### src/rtl/scan_chain_ctrl_if.sv
`default_nettype none
// ============================================================================
// Interface : scan_chain_ctrl_if
// Summary   : Pattern/response handshakes and scan-chain pins of scan_chain_ctrl.
//             SIG exists only when SCAN_CHAIN_CTRL_MISR_EN is defined.
// Revision  : 1.0
// ============================================================================
interface scan_chain_ctrl_if #(
    parameter int CHAIN_LEN = 8
);
    logic                 PAT_VALID;
    logic                 PAT_READY;
    logic [CHAIN_LEN-1:0] PAT;
    logic                 SCAN_SO;
    logic                 SCAN_SE;
    logic                 SCAN_SI;
    logic                 SCAN_CKEN;
    logic                 RSP_VALID;
    logic                 RSP_READY;
    logic [CHAIN_LEN-1:0] RSP;
    logic                 BUSY;
`ifdef SCAN_CHAIN_CTRL_MISR_EN
    logic [15:0]          SIG;

    modport master (
        output PAT_VALID, PAT, SCAN_SO, RSP_READY,
        input  PAT_READY, SCAN_SE, SCAN_SI, SCAN_CKEN, RSP_VALID, RSP, BUSY, SIG
    );

    modport slave (
        input  PAT_VALID, PAT, SCAN_SO, RSP_READY,
        output PAT_READY, SCAN_SE, SCAN_SI, SCAN_CKEN, RSP_VALID, RSP, BUSY, SIG
    );
`else
    modport master (
        output PAT_VALID, PAT, SCAN_SO, RSP_READY,
        input  PAT_READY, SCAN_SE, SCAN_SI, SCAN_CKEN, RSP_VALID, RSP, BUSY
    );

    modport slave (
        input  PAT_VALID, PAT, SCAN_SO, RSP_READY,
        output PAT_READY, SCAN_SE, SCAN_SI, SCAN_CKEN, RSP_VALID, RSP, BUSY
    );
`endif
endinterface
`default_nettype wire

### src/rtl/scan_chain_ctrl.sv
`default_nettype none
// ============================================================================
// Module   : scan_chain_ctrl
// Summary  : Scan sequencer (shift-in, capture, overlapped shift-out) with
//            parallel pattern/response handshakes; optional 16-bit MISR
//            signature when SCAN_CHAIN_CTRL_MISR_EN is defined.
// Revision : 1.0
// ============================================================================
module scan_chain_ctrl #(
    parameter int CHAIN_LEN   = 8,
    parameter int CAPTURE_CYC = 1
) (
    input  wire              CK,
    input  wire              RST,
    scan_chain_ctrl_if.slave bus
);

    localparam int CNT_W = $clog2(CHAIN_LEN);
    localparam int CAP_W = (CAPTURE_CYC > 1) ? $clog2(CAPTURE_CYC) : 1;

    localparam logic [1:0] c_IDLE    = 2'd0;
    localparam logic [1:0] c_SHIFT   = 2'd1;
    localparam logic [1:0] c_CAPTURE = 2'd2;
    localparam logic [1:0] c_WAIT    = 2'd3;

    localparam logic [CNT_W-1:0] c_LAST_SHIFT = CNT_W'(CHAIN_LEN - 1);
    localparam logic [CAP_W-1:0] c_LAST_CAP   = CAP_W'(CAPTURE_CYC - 1);

    logic [1:0]           r_state;
    logic [1:0]           w_state_nxt;
    logic [CNT_W-1:0]     r_shift_cnt;
    logic [CAP_W-1:0]     r_cap_cnt;
    logic                 r_load_f;
    logic                 r_unl_f;
    logic [CHAIN_LEN-1:0] r_pat_sh;
    logic [CHAIN_LEN-2:0] r_rsp_sh;
    logic [CHAIN_LEN-1:0] r_rsp;
    logic                 r_rsp_valid;

    logic                 w_pat_ready;
    logic                 w_se;
    logic                 w_si;
    logic                 w_cken;
    logic                 w_last_shift;
    logic                 w_last_cap;
    logic                 w_accept;
    logic                 w_rsp_done;
    logic [CHAIN_LEN-1:0] w_rsp_nxt;

    assign w_last_shift = (r_shift_cnt == c_LAST_SHIFT);
    assign w_last_cap   = (r_cap_cnt == c_LAST_CAP);
    assign w_accept     = w_pat_ready & bus.PAT_VALID;
    assign w_rsp_done   = (r_state == c_SHIFT) & w_last_shift & r_unl_f;
    // SCAN_SO is still the pre-edge Q of the last flop, so it completes the word.
    assign w_rsp_nxt    = {r_rsp_sh, bus.SCAN_SO};

    always_ff @(posedge CK) begin
        if (RST) begin
            r_state <= c_IDLE;
        end else begin
            r_state <= w_state_nxt;
        end
    end

    always_comb begin
        w_state_nxt = r_state;
        w_pat_ready = 1'b0;
        w_se        = 1'b0;
        w_si        = 1'b0;
        w_cken      = 1'b0;
        case (r_state)
            c_IDLE: begin
                w_pat_ready = 1'b1;
                if (bus.PAT_VALID) begin
                    w_state_nxt = c_SHIFT;
                end
            end
            c_SHIFT: begin
                w_se   = 1'b1;
                w_cken = 1'b1;
                w_si   = r_load_f & r_pat_sh[CHAIN_LEN-1];
                if (w_last_shift) begin
                    w_state_nxt = r_load_f ? c_CAPTURE : c_IDLE;
                end
            end
            c_CAPTURE: begin
                w_cken = 1'b1;
                if (w_last_cap) begin
                    w_state_nxt = c_WAIT;
                end
            end
            c_WAIT: begin
                // The captured state may only be unloaded once the previous response is gone.
                w_pat_ready = ~r_rsp_valid;
                if (!r_rsp_valid) begin
                    w_state_nxt = c_SHIFT;
                end
            end
            default: begin
                w_state_nxt = c_IDLE;
            end
        endcase
    end

    always_ff @(posedge CK) begin
        if (RST) begin
            r_shift_cnt <= '0;
            r_cap_cnt   <= '0;
            r_load_f    <= 1'b0;
            r_unl_f     <= 1'b0;
            r_pat_sh    <= '0;
            r_rsp_sh    <= '0;
        end else begin
            case (r_state)
                c_IDLE: begin
                    if (w_accept) begin
                        r_pat_sh    <= bus.PAT;
                        r_load_f    <= 1'b1;
                        r_unl_f     <= 1'b0;
                        r_shift_cnt <= '0;
                    end
                end
                c_SHIFT: begin
                    r_pat_sh    <= {r_pat_sh[CHAIN_LEN-2:0], 1'b0};
                    r_shift_cnt <= w_last_shift ? '0 : r_shift_cnt + 1'b1;
                    if (r_unl_f) begin
                        r_rsp_sh <= w_rsp_nxt[CHAIN_LEN-2:0];
                    end
                end
                c_CAPTURE: begin
                    r_cap_cnt <= w_last_cap ? '0 : r_cap_cnt + 1'b1;
                end
                c_WAIT: begin
                    if (!r_rsp_valid) begin
                        r_unl_f     <= 1'b1;
                        r_load_f    <= bus.PAT_VALID;
                        r_pat_sh    <= bus.PAT_VALID ? bus.PAT : '0;
                        r_shift_cnt <= '0;
                    end
                end
                default: begin
                    r_shift_cnt <= '0;
                end
            endcase
        end
    end

    // A completing unload takes priority over retiring the old response.
    always_ff @(posedge CK) begin
        if (RST) begin
            r_rsp       <= '0;
            r_rsp_valid <= 1'b0;
        end else if (w_rsp_done) begin
            r_rsp       <= w_rsp_nxt;
            r_rsp_valid <= 1'b1;
        end else if (r_rsp_valid && bus.RSP_READY) begin
            r_rsp_valid <= 1'b0;
        end
    end

`ifdef SCAN_CHAIN_CTRL_MISR_EN
    logic [15:0] r_sig;
    logic        w_fb;

    assign w_fb = r_sig[15] ^ bus.SCAN_SO;

    always_ff @(posedge CK) begin
        if (RST) begin
            r_sig <= 16'h0000;
        end else if ((r_state == c_SHIFT) && r_unl_f) begin
            r_sig <= {r_sig[14:0], 1'b0} ^ (w_fb ? 16'h1021 : 16'h0000);
        end
    end

    assign bus.SIG = r_sig;
`endif

    assign bus.PAT_READY = w_pat_ready;
    assign bus.SCAN_SE   = w_se;
    assign bus.SCAN_SI   = w_si;
    assign bus.SCAN_CKEN = w_cken;
    assign bus.RSP_VALID = r_rsp_valid;
    assign bus.RSP       = r_rsp;
    assign bus.BUSY      = (r_state != c_IDLE);

endmodule
`default_nettype wire
### src/flat_wrapper.sv
// flat-port wrapper written by rule: the top's interface ports become plain ports
module scan_chain_ctrl_flat 
#(
    parameter int CHAIN_LEN   = 8,
    parameter int CAPTURE_CYC = 1
)
  (CK, RST, bus_PAT_VALID, bus_PAT, bus_SCAN_SO, bus_RSP_READY, bus_PAT_READY, bus_SCAN_SE, bus_SCAN_SI, bus_SCAN_CKEN, bus_RSP_VALID, bus_RSP, bus_BUSY);
  scan_chain_ctrl_if #(.CHAIN_LEN(CHAIN_LEN)) bus_i ();
  input  wire CK;
  input  wire RST;
  input wire logic [$bits(bus_i.PAT_VALID)-1:0] bus_PAT_VALID;
  input wire logic [$bits(bus_i.PAT)-1:0] bus_PAT;
  input wire logic [$bits(bus_i.SCAN_SO)-1:0] bus_SCAN_SO;
  input wire logic [$bits(bus_i.RSP_READY)-1:0] bus_RSP_READY;
  output wire logic [$bits(bus_i.PAT_READY)-1:0] bus_PAT_READY;
  output wire logic [$bits(bus_i.SCAN_SE)-1:0] bus_SCAN_SE;
  output wire logic [$bits(bus_i.SCAN_SI)-1:0] bus_SCAN_SI;
  output wire logic [$bits(bus_i.SCAN_CKEN)-1:0] bus_SCAN_CKEN;
  output wire logic [$bits(bus_i.RSP_VALID)-1:0] bus_RSP_VALID;
  output wire logic [$bits(bus_i.RSP)-1:0] bus_RSP;
  output wire logic [$bits(bus_i.BUSY)-1:0] bus_BUSY;
  assign bus_i.PAT_VALID = bus_PAT_VALID;
  assign bus_i.PAT = bus_PAT;
  assign bus_i.SCAN_SO = bus_SCAN_SO;
  assign bus_i.RSP_READY = bus_RSP_READY;
  assign bus_PAT_READY = bus_i.PAT_READY;
  assign bus_SCAN_SE = bus_i.SCAN_SE;
  assign bus_SCAN_SI = bus_i.SCAN_SI;
  assign bus_SCAN_CKEN = bus_i.SCAN_CKEN;
  assign bus_RSP_VALID = bus_i.RSP_VALID;
  assign bus_RSP = bus_i.RSP;
  assign bus_BUSY = bus_i.BUSY;
  scan_chain_ctrl #(.CHAIN_LEN(CHAIN_LEN), .CAPTURE_CYC(CAPTURE_CYC)) u_core (.CK(CK), .RST(RST), .bus(bus_i));
endmodule
### config.mk
export PLATFORM = asap7
export DESIGN_NAME = scan_chain_ctrl_flat
export DESIGN_NICKNAME = d
export VERILOG_FILES = /design/src/rtl/scan_chain_ctrl_if.sv /design/src/rtl/scan_chain_ctrl.sv /design/src/flat_wrapper.sv
export SDC_FILE = /design/constraint.sdc
export NUM_CORES = 1
export LEC_CHECK = 0
export ABC_AREA = 1
export BUFFER_PORTS_ARGS = -buffer_cell BUFx2_ASAP7_75t_R
export CAP_MARGIN = 20
export CORE_MARGIN = 0.5
export CORE_UTILIZATION = 44
export CORNER = BC
export DETAILED_ROUTE_END_ITERATION = 8
export GPL_TIMING_DRIVEN = 0
export PLACE_DENSITY = 0.62
export SETUP_SLACK_MARGIN = 10.0
export SYNTH_ARGS = -nofsm -noshare
export SYNTH_HDL_FRONTEND = slang
export SYNTH_SLANG_ARGS = --single-unit
### constraint.sdc
# times in ps, capacitances in fF
create_clock -name CK -period 220 [get_ports CK]
set_input_delay 33 -clock CK [delete_from_list [all_inputs] [get_ports CK]]
set_output_delay 33 -clock CK [all_outputs]
set_load 2 [all_outputs]
== Word-level counts from Yosys, hierarchy flattened ==
Cells that the tools add are included.
Storage, ports and cells
  memories: 0
  bits in latches: 0
  output and inout bits: 14
  memory bits (writable): 0
  memory bits (read-only): 0
  register bits after elaboration: 32
  word-level logic and storage cells: 63
  input bits: 13
Operators by class
  equal/unequal tests: 9
  $lt $le $gt $ge: 0
  add/sub/neg operators: 2
  multiplexer cells: 27
  $mul: 0
  shifts and indexed selects: 0
  reductions and logical operators: 11
  bitwise operators: 5
  divide/modulo/power cells: 0
Operator list (number)
  two-way mux 8 bit: 3
  one-hot mux 8 bit (3 select lines): 1
  two-way mux 1 bit: 10
  two-way mux 2 bit: 5
  two-way mux 3 bit: 3
  one-hot mux 3 bit (3 select lines): 1
  one-hot mux 2 bit (4 select lines): 1
  inequality test 2 bit (second input constant): 3
  one-hot mux 1 bit (2 select lines): 3
  AND reduction 3 bit: 2
  nonzero test 2 bit: 3
  bitwise AND 1 bit: 4
  equality test 2 bit (second input constant): 2
  inequality test 2 x 1 -> 1 bit (second input constant): 2
  AND reduction 4 bit: 1
  adder 3 x 1 -> 3 bit (second input constant): 1
  equality test 3 bit (second input constant): 1
  nonzero test 3 bit: 1
  equality test 2 x 1 -> 1 bit (second input constant): 1
  zero test 2 bit: 1
  AND reduction 2 bit: 1
  OR reduction 2 bit: 1
  adder 1 bit (second input constant): 1
  logical AND 1 bit: 1
  NOT 1 bit: 1

== Depth between registers and ports, before layout ==
Gate-level depths: netlist (run 1).
  depth after elaboration: 5
  gate-level depth with buffers: 8
  depth with buffers taken out: 6

== Least setup slack after synthesis (run 1) ==
Ideal clock, no wire load.
  path type: flip-flop to flip-flop
  from: reg u_core.r_state[0]
  to: reg u_core.r_rsp[7] (netlist: u_core.bus.RSP[7])
  period minus slack after synthesis: 162.6 ps
  library setup time: 15.4 ps
  arrival: 147.2 ps
  path slack: 57.4 ps
  cell stages (with the launch flop): 8
  buffers on the path: 1
  required time: 204.6 ps
  cells stage by stage: DFFHQNx1 BUFx12f INVx8 NAND2x2 NOR2x2 NAND2x2 OAI21x1 NOR2x2
Between the ends
  cells in the longest elaborated chain, start to end: 3
Ends and longest elaborated chain
  start, declared: RTL line scan_chain_ctrl.sv:29  | logic [1:0] r_state;
  start signal, assigned: RTL line scan_chain_ctrl.sv:59  | r_state <= c_IDLE;
  start signal, assigned: RTL line scan_chain_ctrl.sv:61  | r_state <= w_state_nxt;
  equality test 2 x 1 -> 1 bit: RTL line scan_chain_ctrl.sv:53  | assign w_rsp_done = (r_state == c_SHIFT) & w_last_shift & r_unl_f;
  bitwise AND 1 bit (2 in series): RTL line scan_chain_ctrl.sv:53
  end signal, assigned: RTL line scan_chain_ctrl.sv:154  | r_rsp <= w_rsp_nxt;
  end, declared: RTL line scan_chain_ctrl.sv:37  | logic [CHAIN_LEN-1:0] r_rsp;
No other way between the ends.
A chain may end at the register's enable or synchronous reset.

== Worst setup path in the final report (run 1) ==
  from: reg u_core.r_state[1]
  to: out bus_PAT_READY
Between the ends
  cells in the longest elaborated chain, start to end: 2
  elaborated cells between the ends (all ways): 3
  those cells by class: eq/ne: 1; mux: 1; reduce/logical: 1
Ends and longest elaborated chain
  equality test 2 bit or zero test 2 bit (tied branches): RTL line scan_chain_ctrl.sv:71  | case (r_state)
  one-hot mux 1 bit (2 select lines) (*): RTL line scan_chain_ctrl.sv:71
  end, declared: RTL line flat_wrapper.sv:15  | output wire logic [$bits(bus_i.PAT_READY)-1:0] bus_PAT_READY;
Every way passes the cells marked *; elsewhere a longest branch is shown, timed or not.

==> results of run 1 <==
[through the flow]
step / hold slack (ps) / setup WS [ps] / utilization, %
final: 11.8 / 16.2 / 55.1
after global routing: 10.2 / 10.5 / 55.1
after CTS: 10.8 / 12.5 / 54.4
after detailed placement: 35.7 / 45.5 / 51.7
after global placement: 35.2 / 45.9 / 51.7
after floorplan: 34.4 / 57.4 / -
[cells in the final DEF (no fill, tap or decap), types with 2 or more instances in the layout]
cell type	netlist	layout
BUFx12	0	2
OAI21x1	23	23
NAND3x1	4	4
BUFx3	3	10
NAND2x1	20	20
NOR2x1	21	21
NOR2x2	3	3
DFFHQNx1	31	31
NAND2x2	3	3
AND3x1	2	2
AOI21x1	23	23
INVx1	37	37
AND2x2	7	7
BUFx2	3	34
OA21x2	3	3
INVx2	2	2
AO21x1	5	5
[cells in the mapped netlist]
master | instances | area (µm²)
AND3x1 | 2 | 0.175
INVx1 | 37 | 1.62
NOR2x1 | 21 | 1.84
AOI21x1 | 23 | 2.68
XOR2x2 | 1 | 0.160
BUFx12f | 2 | 0.525
NOR3x1 | 1 | 0.160
OR2x2 | 1 | 0.0875
NAND2x2 | 3 | 0.437
BUFx3 | 3 | 0.262
BUFx2 | 3 | 0.219
NOR2x2 | 3 | 0.437
DFFHQNx1 | 31 | 9.04
INVx8 | 1 | 0.146
XNOR2x2 | 1 | 0.160
NAND2x1 | 20 | 1.75
OAI21x1 | 23 | 2.68
AO21x1 | 5 | 0.437
AND2x2 | 7 | 0.612
NAND3x1 | 4 | 0.642
OA21x2 | 3 | 0.306
INVx2 | 2 | 0.117
[where the power goes]
group / internal, mW / leakage (nW) / switching [mW]
clock network: 0.127 / 0.946 / 0.0757
logic: 0.0538 / 11.9 / 0.0773
registers: 0.226 / 5.06 / 0.00515
total: 0.406 / 17.9 / 0.158
[kinds of logic (layout without fill, tap and decap cells)]
kind of cell,after synthesis,in the layout,share of synthesized area [%]
AOI/OAI and AO/OA,54,54,24.9
xor gates and xnor gates,2,2,1.31
buffers and inverters,48,89,11.8
DFF,31,31,36.9
and+or+nand+nor,62,62,25.1
[layout make-up]
cell class              instances  share of cell area, %
flip-flops and latches         31                   30.4
inverters                      40                   6.33
well taps                      54                   5.30
repair buffers                 33                   8.48
clock buffers                   8                   3.73
plain buffers                   8                   3.48
multi-input cells             118                   42.3
[worst max-delay path by stage]
stage,from,to,slack (ps),cells past startpoint
after global placement,u_core.r_state[0],u_core.bus.RSP[7],46,7
after floorplan,u_core.r_state[0],u_core.bus.RSP[7],57,7
after global routing,u_core.r_state[1],bus_SCAN_SI,10,6
after detailed placement,u_core.r_state[0],u_core.bus.RSP[7],46,7
after CTS,u_core.r_state[0],bus_PAT_READY,13,5
final,u_core.r_state[1],bus_PAT_READY,16,5
[metal layers]
metal | share of wire [%] | wire (µm)
M5 | 3.8 | 14
M7 | 0 | 0
M2 | 39 | 143
M3 | 51 | 188
M4 | 6.7 | 25
M6 | 0 | 0
[repair_timing]
action,CTS,global route
resized for setup,2,1
setup endpoints to repair,1,1
setup buffers,3,5
endpoints found under the hold margin,0,0
[flip-flops by register name, summed over array words and instances, names as in the netlist]
register and cells:
u_core.r_shift_cnt 3, u_core.r_state 2, u_core.r_rsp_sh 7, u_core.r_load_f 1, u_core.bus.RSP_VALID 1, u_core.bus.RSP 8, u_core.r_pat_sh 8, u_core.r_unl_f 1
[worst max-delay path, stage by stage, from the launching register on]
cell      delay, ps
DFFHQNx1         46
BUFx12f          18
XNOR2x2          28
OAI21x1          10
INVx1            13
BUFx2            18
==> summary.md, run 1 <==
| Metric | Value |
|---|---|
| Vias in the first global route | `1582` |
| WS Path Type | `reg2out` |
| CTS H-tree depth | `2` |
| Iteration-0 DRC Markers | `18` |
| Max Cap Viol | `0` |
| Syn avg cell area | `0.124 µm²` |
| Peak supply drop | `6230 µV` |
| FF-to-FF path depth | `8` |
| Final setup TNS | `0 ps` |
| Clk buf depth | `2` |
| Synthesized area | `24.5 µm²` |
| Hold Path Depth | `3` |
| Hold endpoint | `u_core.bus.RSP_VALID` |
| Post-synthesis sequential area ratio | `36.9%` |
| CP Capture Type | `primary output` |
| GRT Overall Usage | `7.23%` |
| Total wire length | `371 µm` |
| Reg2reg start | `u_core.r_state[0]` |
| Warnings from Yosys | `1` |
| CTS tree | `built` |
| Cell row count | `27` |
| # port buffers | `25` |
| First-pass GRT wire length | `636 µm` |
| Via count | `1567` |
| Final #Nets | `250` |
| Final-report setup violation count | `0` |
| Antenna diodes | `0` |
| Status | `completed` |
| Worst-path clk slew | `22 ps` |
| Synthesis-stage register bit count | `31` |
| CTS Hold Bufs | `0` |
| Number of hold violations in the final report | `0` |
| Worst-Skew Late Latency | `37 ps` |
| Drt wl/cell | `1.27 µm` |
| Placed Area | `27.9 µm²` |
| Crit share post-route | `92.6%` |
| Routability cong. | `0.503` |
| Total gr overflow | `0` |
| Mapped Cells | `197` |
| Clock Skews | `2.87 ps` |
| Standby leakage power | `17.9 nW` |
| Number of nets with antenna violations after routing | `0` |
| PwrDens | `19000 nW/µm²` |
| Critical Path RT | `187 ps` |
| Slew @ Worst Pin | `65.6 ps` |
| Die Y-Extent | `8.46 µm` |
| Multi-input logic area | `12.6 µm²` |
| Synth cell types | `22` |
| GR Util M2 | `15.6%` |
| Storage element area | `9.04 µm²` |
| Root Buffer | `BUFx2` |
| Num CTS Buffers | `5` |
| Area growth, synth to finish | `21.4%` |
| DRC violations left | `0` |
| Fillers | `292` |
| Largest net degree at the start of global routing | `11` |
| Startpoint types | `flop` |
| Final Cell Area | `29.7 µm²` |
| FF-to-FF setup slack | `34 ps` |
| Total power | `0.565 mW` |
| Clk sinks | `31` |
| Worst R2R End | `u_core.bus.RSP[0]` |
| Unrepaired setup endpoints after global routing | `no` |
| Min-Delay Path Class | `in2reg` |
| Largest fanout on the critical path | `7` |
| Max-slew violation count | `0` |
| I/O pins | `27` |
| 1st-pass router iterations | `4` |
| Share of cells above drive strength 1 | `29.8%` |
| Hold Path Origin | `bus_RSP_READY` |
| Arrival @ worst endpoint | `171 ps` |
| Starting Density | `45.4%` |
| Worst slew margin | `79.5%` |
| Die area | `71.6 µm²` |
| Fmax | `4910 MHz` |
| Core area | `53.9 µm²` |
| Die width | `8.46 µm` |
| Final non-filler cell total | `292` |
| Detail Placement HPWL | `281 µm` |
| Via-to-Cell Ratio | `5.37` |
| GRT Max-Usage Layer | `M2` |
| Syn Nets | `210` |
| M4 GRT Util | `2.53%` |
| M3 Usage GRT | `14.3%` |
| Fin crit period | `204 ps` |
| Placed cells | `276` |
Power figures use the tool's default switching activity.
==> inputs of run 2 (changes only) <==
- PLACE_DENSITY: 0.62 -> 0.65
- clock period: 220 -> 165 ps (I/O delays scaled with it)
==> run 2 against run 1 <==
The flow now finishes with violations (setup timing). Wire length grew 7.8%. Register-to-register slack lost 51 ps. Via count grew 7.5%. Critical path type unchanged. Largest cell class unchanged. Non-clock buffer count grew 23. Final cell count grew 8.6%.
==> summary.md, run 2 (synthesized netlist as in run 1, its figures left out) <==
| Metric | Value |
|---|---|
| PwrDens | `23300 nW/µm²` |
| Cell row count | `27` |
| First-pass GRT wire length | `689 µm` |
| Drt wl/cell | `1.26 µm` |
| Largest net degree at the start of global routing | `11` |
| Max Cap Viol | `0` |
| Detail Placement HPWL | `256 µm` |
| Starting Density | `45.4%` |
| Status | `finished, violations left` |
| WS Path Type | `reg2out` |
| Most common cell after layout, fill and taps aside | `INVx1` |
| Startpoint types | `flop` |
| Crit-path leading delay family | `buffers and inverters` |
| Hold Path Depth | `3` |
| Crit path depth | `5` |
| Number of hold violations in the final report | `0` |
| I/O pins | `27` |
| Via-to-Cell Ratio | `5.32` |
| Total gr overflow | `0` |
| Final #Nets | `275` |
| Die Y-Extent | `8.46 µm` |
| 1st-pass router iterations | `2` |
| Via count | `1685` |
| Total wire length | `400 µm` |
| Final Cell Area | `34.2 µm²` |
| Fin worst setup slack | `-18.0 ps` |
| FF-to-FF setup slack | `-16 ps` |
| Standby leakage power | `24.3 nW` |
| Final setup TNS | `-359 ps` |
| DR WL M3 | `202 µm` |
| # port buffers | `25` |
| Crit share post-route | `111%` |
| Fmax | `5460 MHz` |
| Iteration-0 DRC Markers | `4` |
| DRC violations left | `0` |
| Peak supply drop | `5340 µV` |
| Buf/Inv on CP | `3` |
| CTS tree | `built` |
| FF-to-FF path depth | `9` |
| Share of cells above drive strength 1 | `41.8%` |
| Min-Delay Path Class | `in2reg` |
| GRT Overall Usage | `7.91%` |
| Vias in the first global route | `1696` |
| Slew @ Worst Pin | `67.3 ps` |
| Final-report setup violation count | `32` |
| Worst-path clk slew | `24 ps` |
| Placed cells | `276` |
| Clock Skews | `3.42 ps` |
| M4 routed WL | `24 µm` |
| CTS Hold Bufs | `0` |
| Area growth, synth to finish | `39.8%` |
| Placed Area | `28.0 µm²` |
| CP peak stage delay | `41 ps` |
| M2 wire length | `163 µm` |
| Most frequent cells in the layout | `INVx1 (35), DFFHQNx1 (30), BUFx2 (29)` |
| Core area | `53.9 µm²` |
| Arrival @ worst endpoint | `158 ps` |
| Number of nets with antenna violations after routing | `0` |
| CTS H-tree depth | `2` |
| Failing checks | `setup timing` |
| CP Cell Sequence | `BUFx12 -> XNOR2x2 -> OAI21x1 -> INVx1 -> BUFx3` |
| Max-slew violation count | `0` |
| Critical Path RT | `140 ps` |
| Dpl ws | `-7.81 ps` |
| Fin crit period | `183 ps` |
| Final non-filler cell total | `317` |
| Crit path max-delay cell type | `DFFHQNx1` |
| Routability cong. | `0.527` |
| CP Capture Type | `primary output` |
| Worst-Skew Late Latency | `38 ps` |
| Clk buf depth | `2` |
| Clk sinks | `31` |
| Largest fanout on the critical path | `4` |
| Max Used Layer | `M5` |
| Num CTS Buffers | `5` |
| Antenna diodes | `0` |
| Fin util | `63.5%` |
| Root Buffer | `BUFx2` |
| Die area | `71.6 µm²` |
| Worst slew margin | `79.0%` |
| Unrepaired setup endpoints after global routing | `yes` |
| Die width | `8.46 µm` |
run 2: what timing repair did:
action	CTS	global route
setup buffers	21	10
pin swaps	20	13
gates cloned	3	0
resized for setup	27	26
setup endpoints to repair	31	35
run 2: stage by stage:
step	hold WS, ps	power [mW]
2_1_floorplan	27.8	0.456
3_3_place_gp	35.0	0.480
3_5_place_dp	35.7	0.480
4_1_cts	1.77	0.785
5_1_grt	2.66	0.819
6_report	3.56	0.798
run 2: cell type report:
class / instances / area [µm²]
fillers: 297 / 19.7
multi-input cells: 120 / 13.7
flip-flops and latches: 31 / 9.05
repair buffers: 57 / 5.74
inverters: 40 / 2.06
well taps: 54 / 1.57
clock buffers: 8 / 1.11
plain buffers: 7 / 0.977
run 2: power by group:
part / switching, mW / internal, mW
clock network: 0.104 / 0.169
logic: 0.115 / 0.102
registers: 0.00678 / 0.301
total: 0.226 / 0.573
run 2: worst register-to-register path, stage delays in order, from the launching register on:
cell,delay (ps)
DFFHQNx1,41
BUFx12,19
BUFx3,14
BUFx12f,14
NOR2x2,13
NAND2x2,14
AND3x1,23
BUFx6f,18
NOR2x1,10
NOR2x1,8
run 2: worst paths after layout:
path	startpoint	endpoint
min	bus_RSP_READY	u_core.bus.RSP_VALID
min reg2reg	u_core.r_rsp_sh[4]	u_core.r_rsp_sh[4]
max reg2reg	u_core.r_state[1]	u_core.r_pat_sh[0]
max	u_core.r_state[0]	bus_PAT_READY
run 2: metal layers:
metal	vias up	global-route usage (%)
M3	55	15.9
M4	21	2.47
M5	0	2.58
M1	732	-
M2	877	17.4
M7	-	0
M6	0	0
==> inputs of run 3 (changes only) <==
- REMOVE_ABC_BUFFERS: not set -> 1
==> run 3 against run 2 <==
Sequential power barely moved. Non-clock buffer count fell by 6. The run still ends with setup timing unresolved. Combinational power barely moved. Highest routed layer unchanged. Sequential share of layout area rose by 1.1 points. Final cell count fell by 2.2%.
==> summary.md, run 3 (synthesized netlist as in run 1, its figures left out) <==
| Metric | Value |
|---|---|
| Status | `finished, violations left` |
| Failing checks | `setup timing` |
| Total gr overflow | `0` |
| Via-to-Cell Ratio | `5.35` |
| Most frequent cells in the layout | `INVx1 (36), DFFHQNx1 (28), BUFx2 (26)` |
| Drt wl/cell | `1.29 µm` |
| Placed cells | `269` |
| WS Path Type | `reg2out` |
| FF-to-FF path depth | `7` |
| Worst-path clk slew | `22 ps` |
| Iteration-0 DRC Markers | `10` |
| Routability cong. | `0.499` |
| Worst slew margin | `65.7%` |
| Largest net degree at the start of global routing | `17` |
| Fillers | `281` |
| Max Cap Viol | `0` |
| Peak supply drop | `4340 µV` |
| Share of cells above drive strength 1 | `44.1%` |
| 1st-pass router iterations | `2` |
| Worst-Skew Late Latency | `37 ps` |
| Final-report setup violation count | `29` |
| Final #Nets | `269` |
| Clk sinks | `31` |
| Min-Delay Path Class | `in2reg` |
| M4 GRT Util | `2.29%` |
| Multi-input logic area | `14.1 µm²` |
| Unrepaired setup endpoints after global routing | `yes` |
| CP Capture Type | `primary output` |
| Die width | `8.46 µm` |
| Clk buf depth | `2` |
| Crit share post-route | `110%` |
| M3 Usage GRT | `15.5%` |
| First-pass GRT wire length | `677 µm` |
| Detail Placement HPWL | `247 µm` |
| CP Cell Sequence | `XNOR2x2 -> OAI21x1 -> INVx1 -> BUFx3` |
| CTS H-tree depth | `2` |
| GR Util M2 | `17.3%` |
| Antenna diodes | `0` |
| Fin worst setup slack | `-16.7 ps` |
| Root Buffer | `BUFx2` |
| Starting Density | `45.4%` |
| Slew @ Worst Pin | `110 ps` |
| Buf/Inv on CP | `2` |
| Die Y-Extent | `8.46 µm` |
| Vias in the first global route | `1579` |
| Number of nets with antenna violations after routing | `0` |
| GRT Overall Usage | `7.76%` |
| Crit-path leading delay family | `flip-flops` |
| Cell row count | `27` |
| Fin crit period | `182 ps` |
| Fmax | `5500 MHz` |
| Storage element area | `9.08 µm²` |
| Largest fanout on the critical path | `5` |
| Core area | `53.9 µm²` |
| Critical Path RT | `140 ps` |
| Area growth, synth to finish | `34.5%` |
| Final non-filler cell total | `310` |
| Die area | `71.6 µm²` |
| PwrDens | `21800 nW/µm²` |
| CTS tree | `built` |
| Crit path max-delay cell type | `DFFHQNx2` |
| Clock Skews | `3.05 ps` |
| # port buffers | `26` |
| CP peak stage delay | `55 ps` |
| Most common cell after layout, fill and taps aside | `INVx1` |
| Fin util | `61.1%` |
| Max-slew violation count | `0` |
| DRC violations left | `0` |
| Number of hold violations in the final report | `0` |
| Num CTS Buffers | `5` |
| Via count | `1660` |
| Hold Path Depth | `3` |
| Arrival @ worst endpoint | `157 ps` |
| Startpoint types | `flop` |
| GRT Max-Usage Layer | `M2` |
| Worst hold margin | `2.99 ps` |
| Final setup TNS | `-156 ps` |
| Total wire length | `400 µm` |
| I/O pins | `27` |
| Standby leakage power | `22.1 nW` |
| Crit path depth | `4` |
## run 3: per-stage QoR
step / worst slack [ps] / instance area, µm² / total power, mW
finish: -16.7 / 32.9 / 0.717
global route: -21.4 / 32.9 / 0.737
CTS: -14.8 / 31.4 / 0.698
detailed placement: -56.7 / 27.0 / 0.468
global placement: -56.9 / 27.0 / 0.468
floorplan: -43.8 / 23.5 / 0.441
## run 3: worst paths after layout
| path | slack [ps] | to | from |
|---|---|---|---|
| max | -17 | bus_PAT_READY | u_core.r_state[0] |
| min reg2reg | 36 | u_core.r_rsp_sh[4] | u_core.r_rsp_sh[4] |
| max reg2reg | -7 | u_core.r_pat_sh[0] | u_core.r_state[1] |
| min | 3 | u_core.r_rsp_sh[0] | bus_SCAN_SO |
## run 3: where the power goes
group	leakage (nW)	total [mW]	internal, mW	switching [mW]
registers	5.19	0.309	0.301	0.00800
logic	16.4	0.215	0.0966	0.119
clock network	0.533	0.192	0.0961	0.0960
## run 3: what timing repair did
action	in CTS	in global routing
cloned	2	0
pin swaps	16	16
setup endpoints to repair	37	34
hold buffers	0	0
resized for setup	33	14
setup buffers	22	10
## run 3: worst min-delay path: stages
cell and delay, ps:
BUFx2 13, OAI21x1 9, AOI21x1 6
## run 3: cell type report
cell class	instances	share of cell area [%]
Timing Repair Buffer	58	16.8
Inverter	40	5.93
Tap cell	54	4.78
Multi-Input combinational cell	120	42.8
Sequential cell	31	27.6
Clock buffer	7	2.17
## run 3: per-layer routing
| metal | up-vias | part of all wire, % | routed length, µm |
|---|---|---|---|
| M7 | - | 0 | 0 |
| M6 | 0 | 0 | 0 |
| M5 | 0 | 2.8 | 11 |
| M4 | 20 | 5.3 | 21 |
| M3 | 48 | 50 | 198 |
| M2 | 871 | 42 | 169 |
| M1 | 721 | - | - |
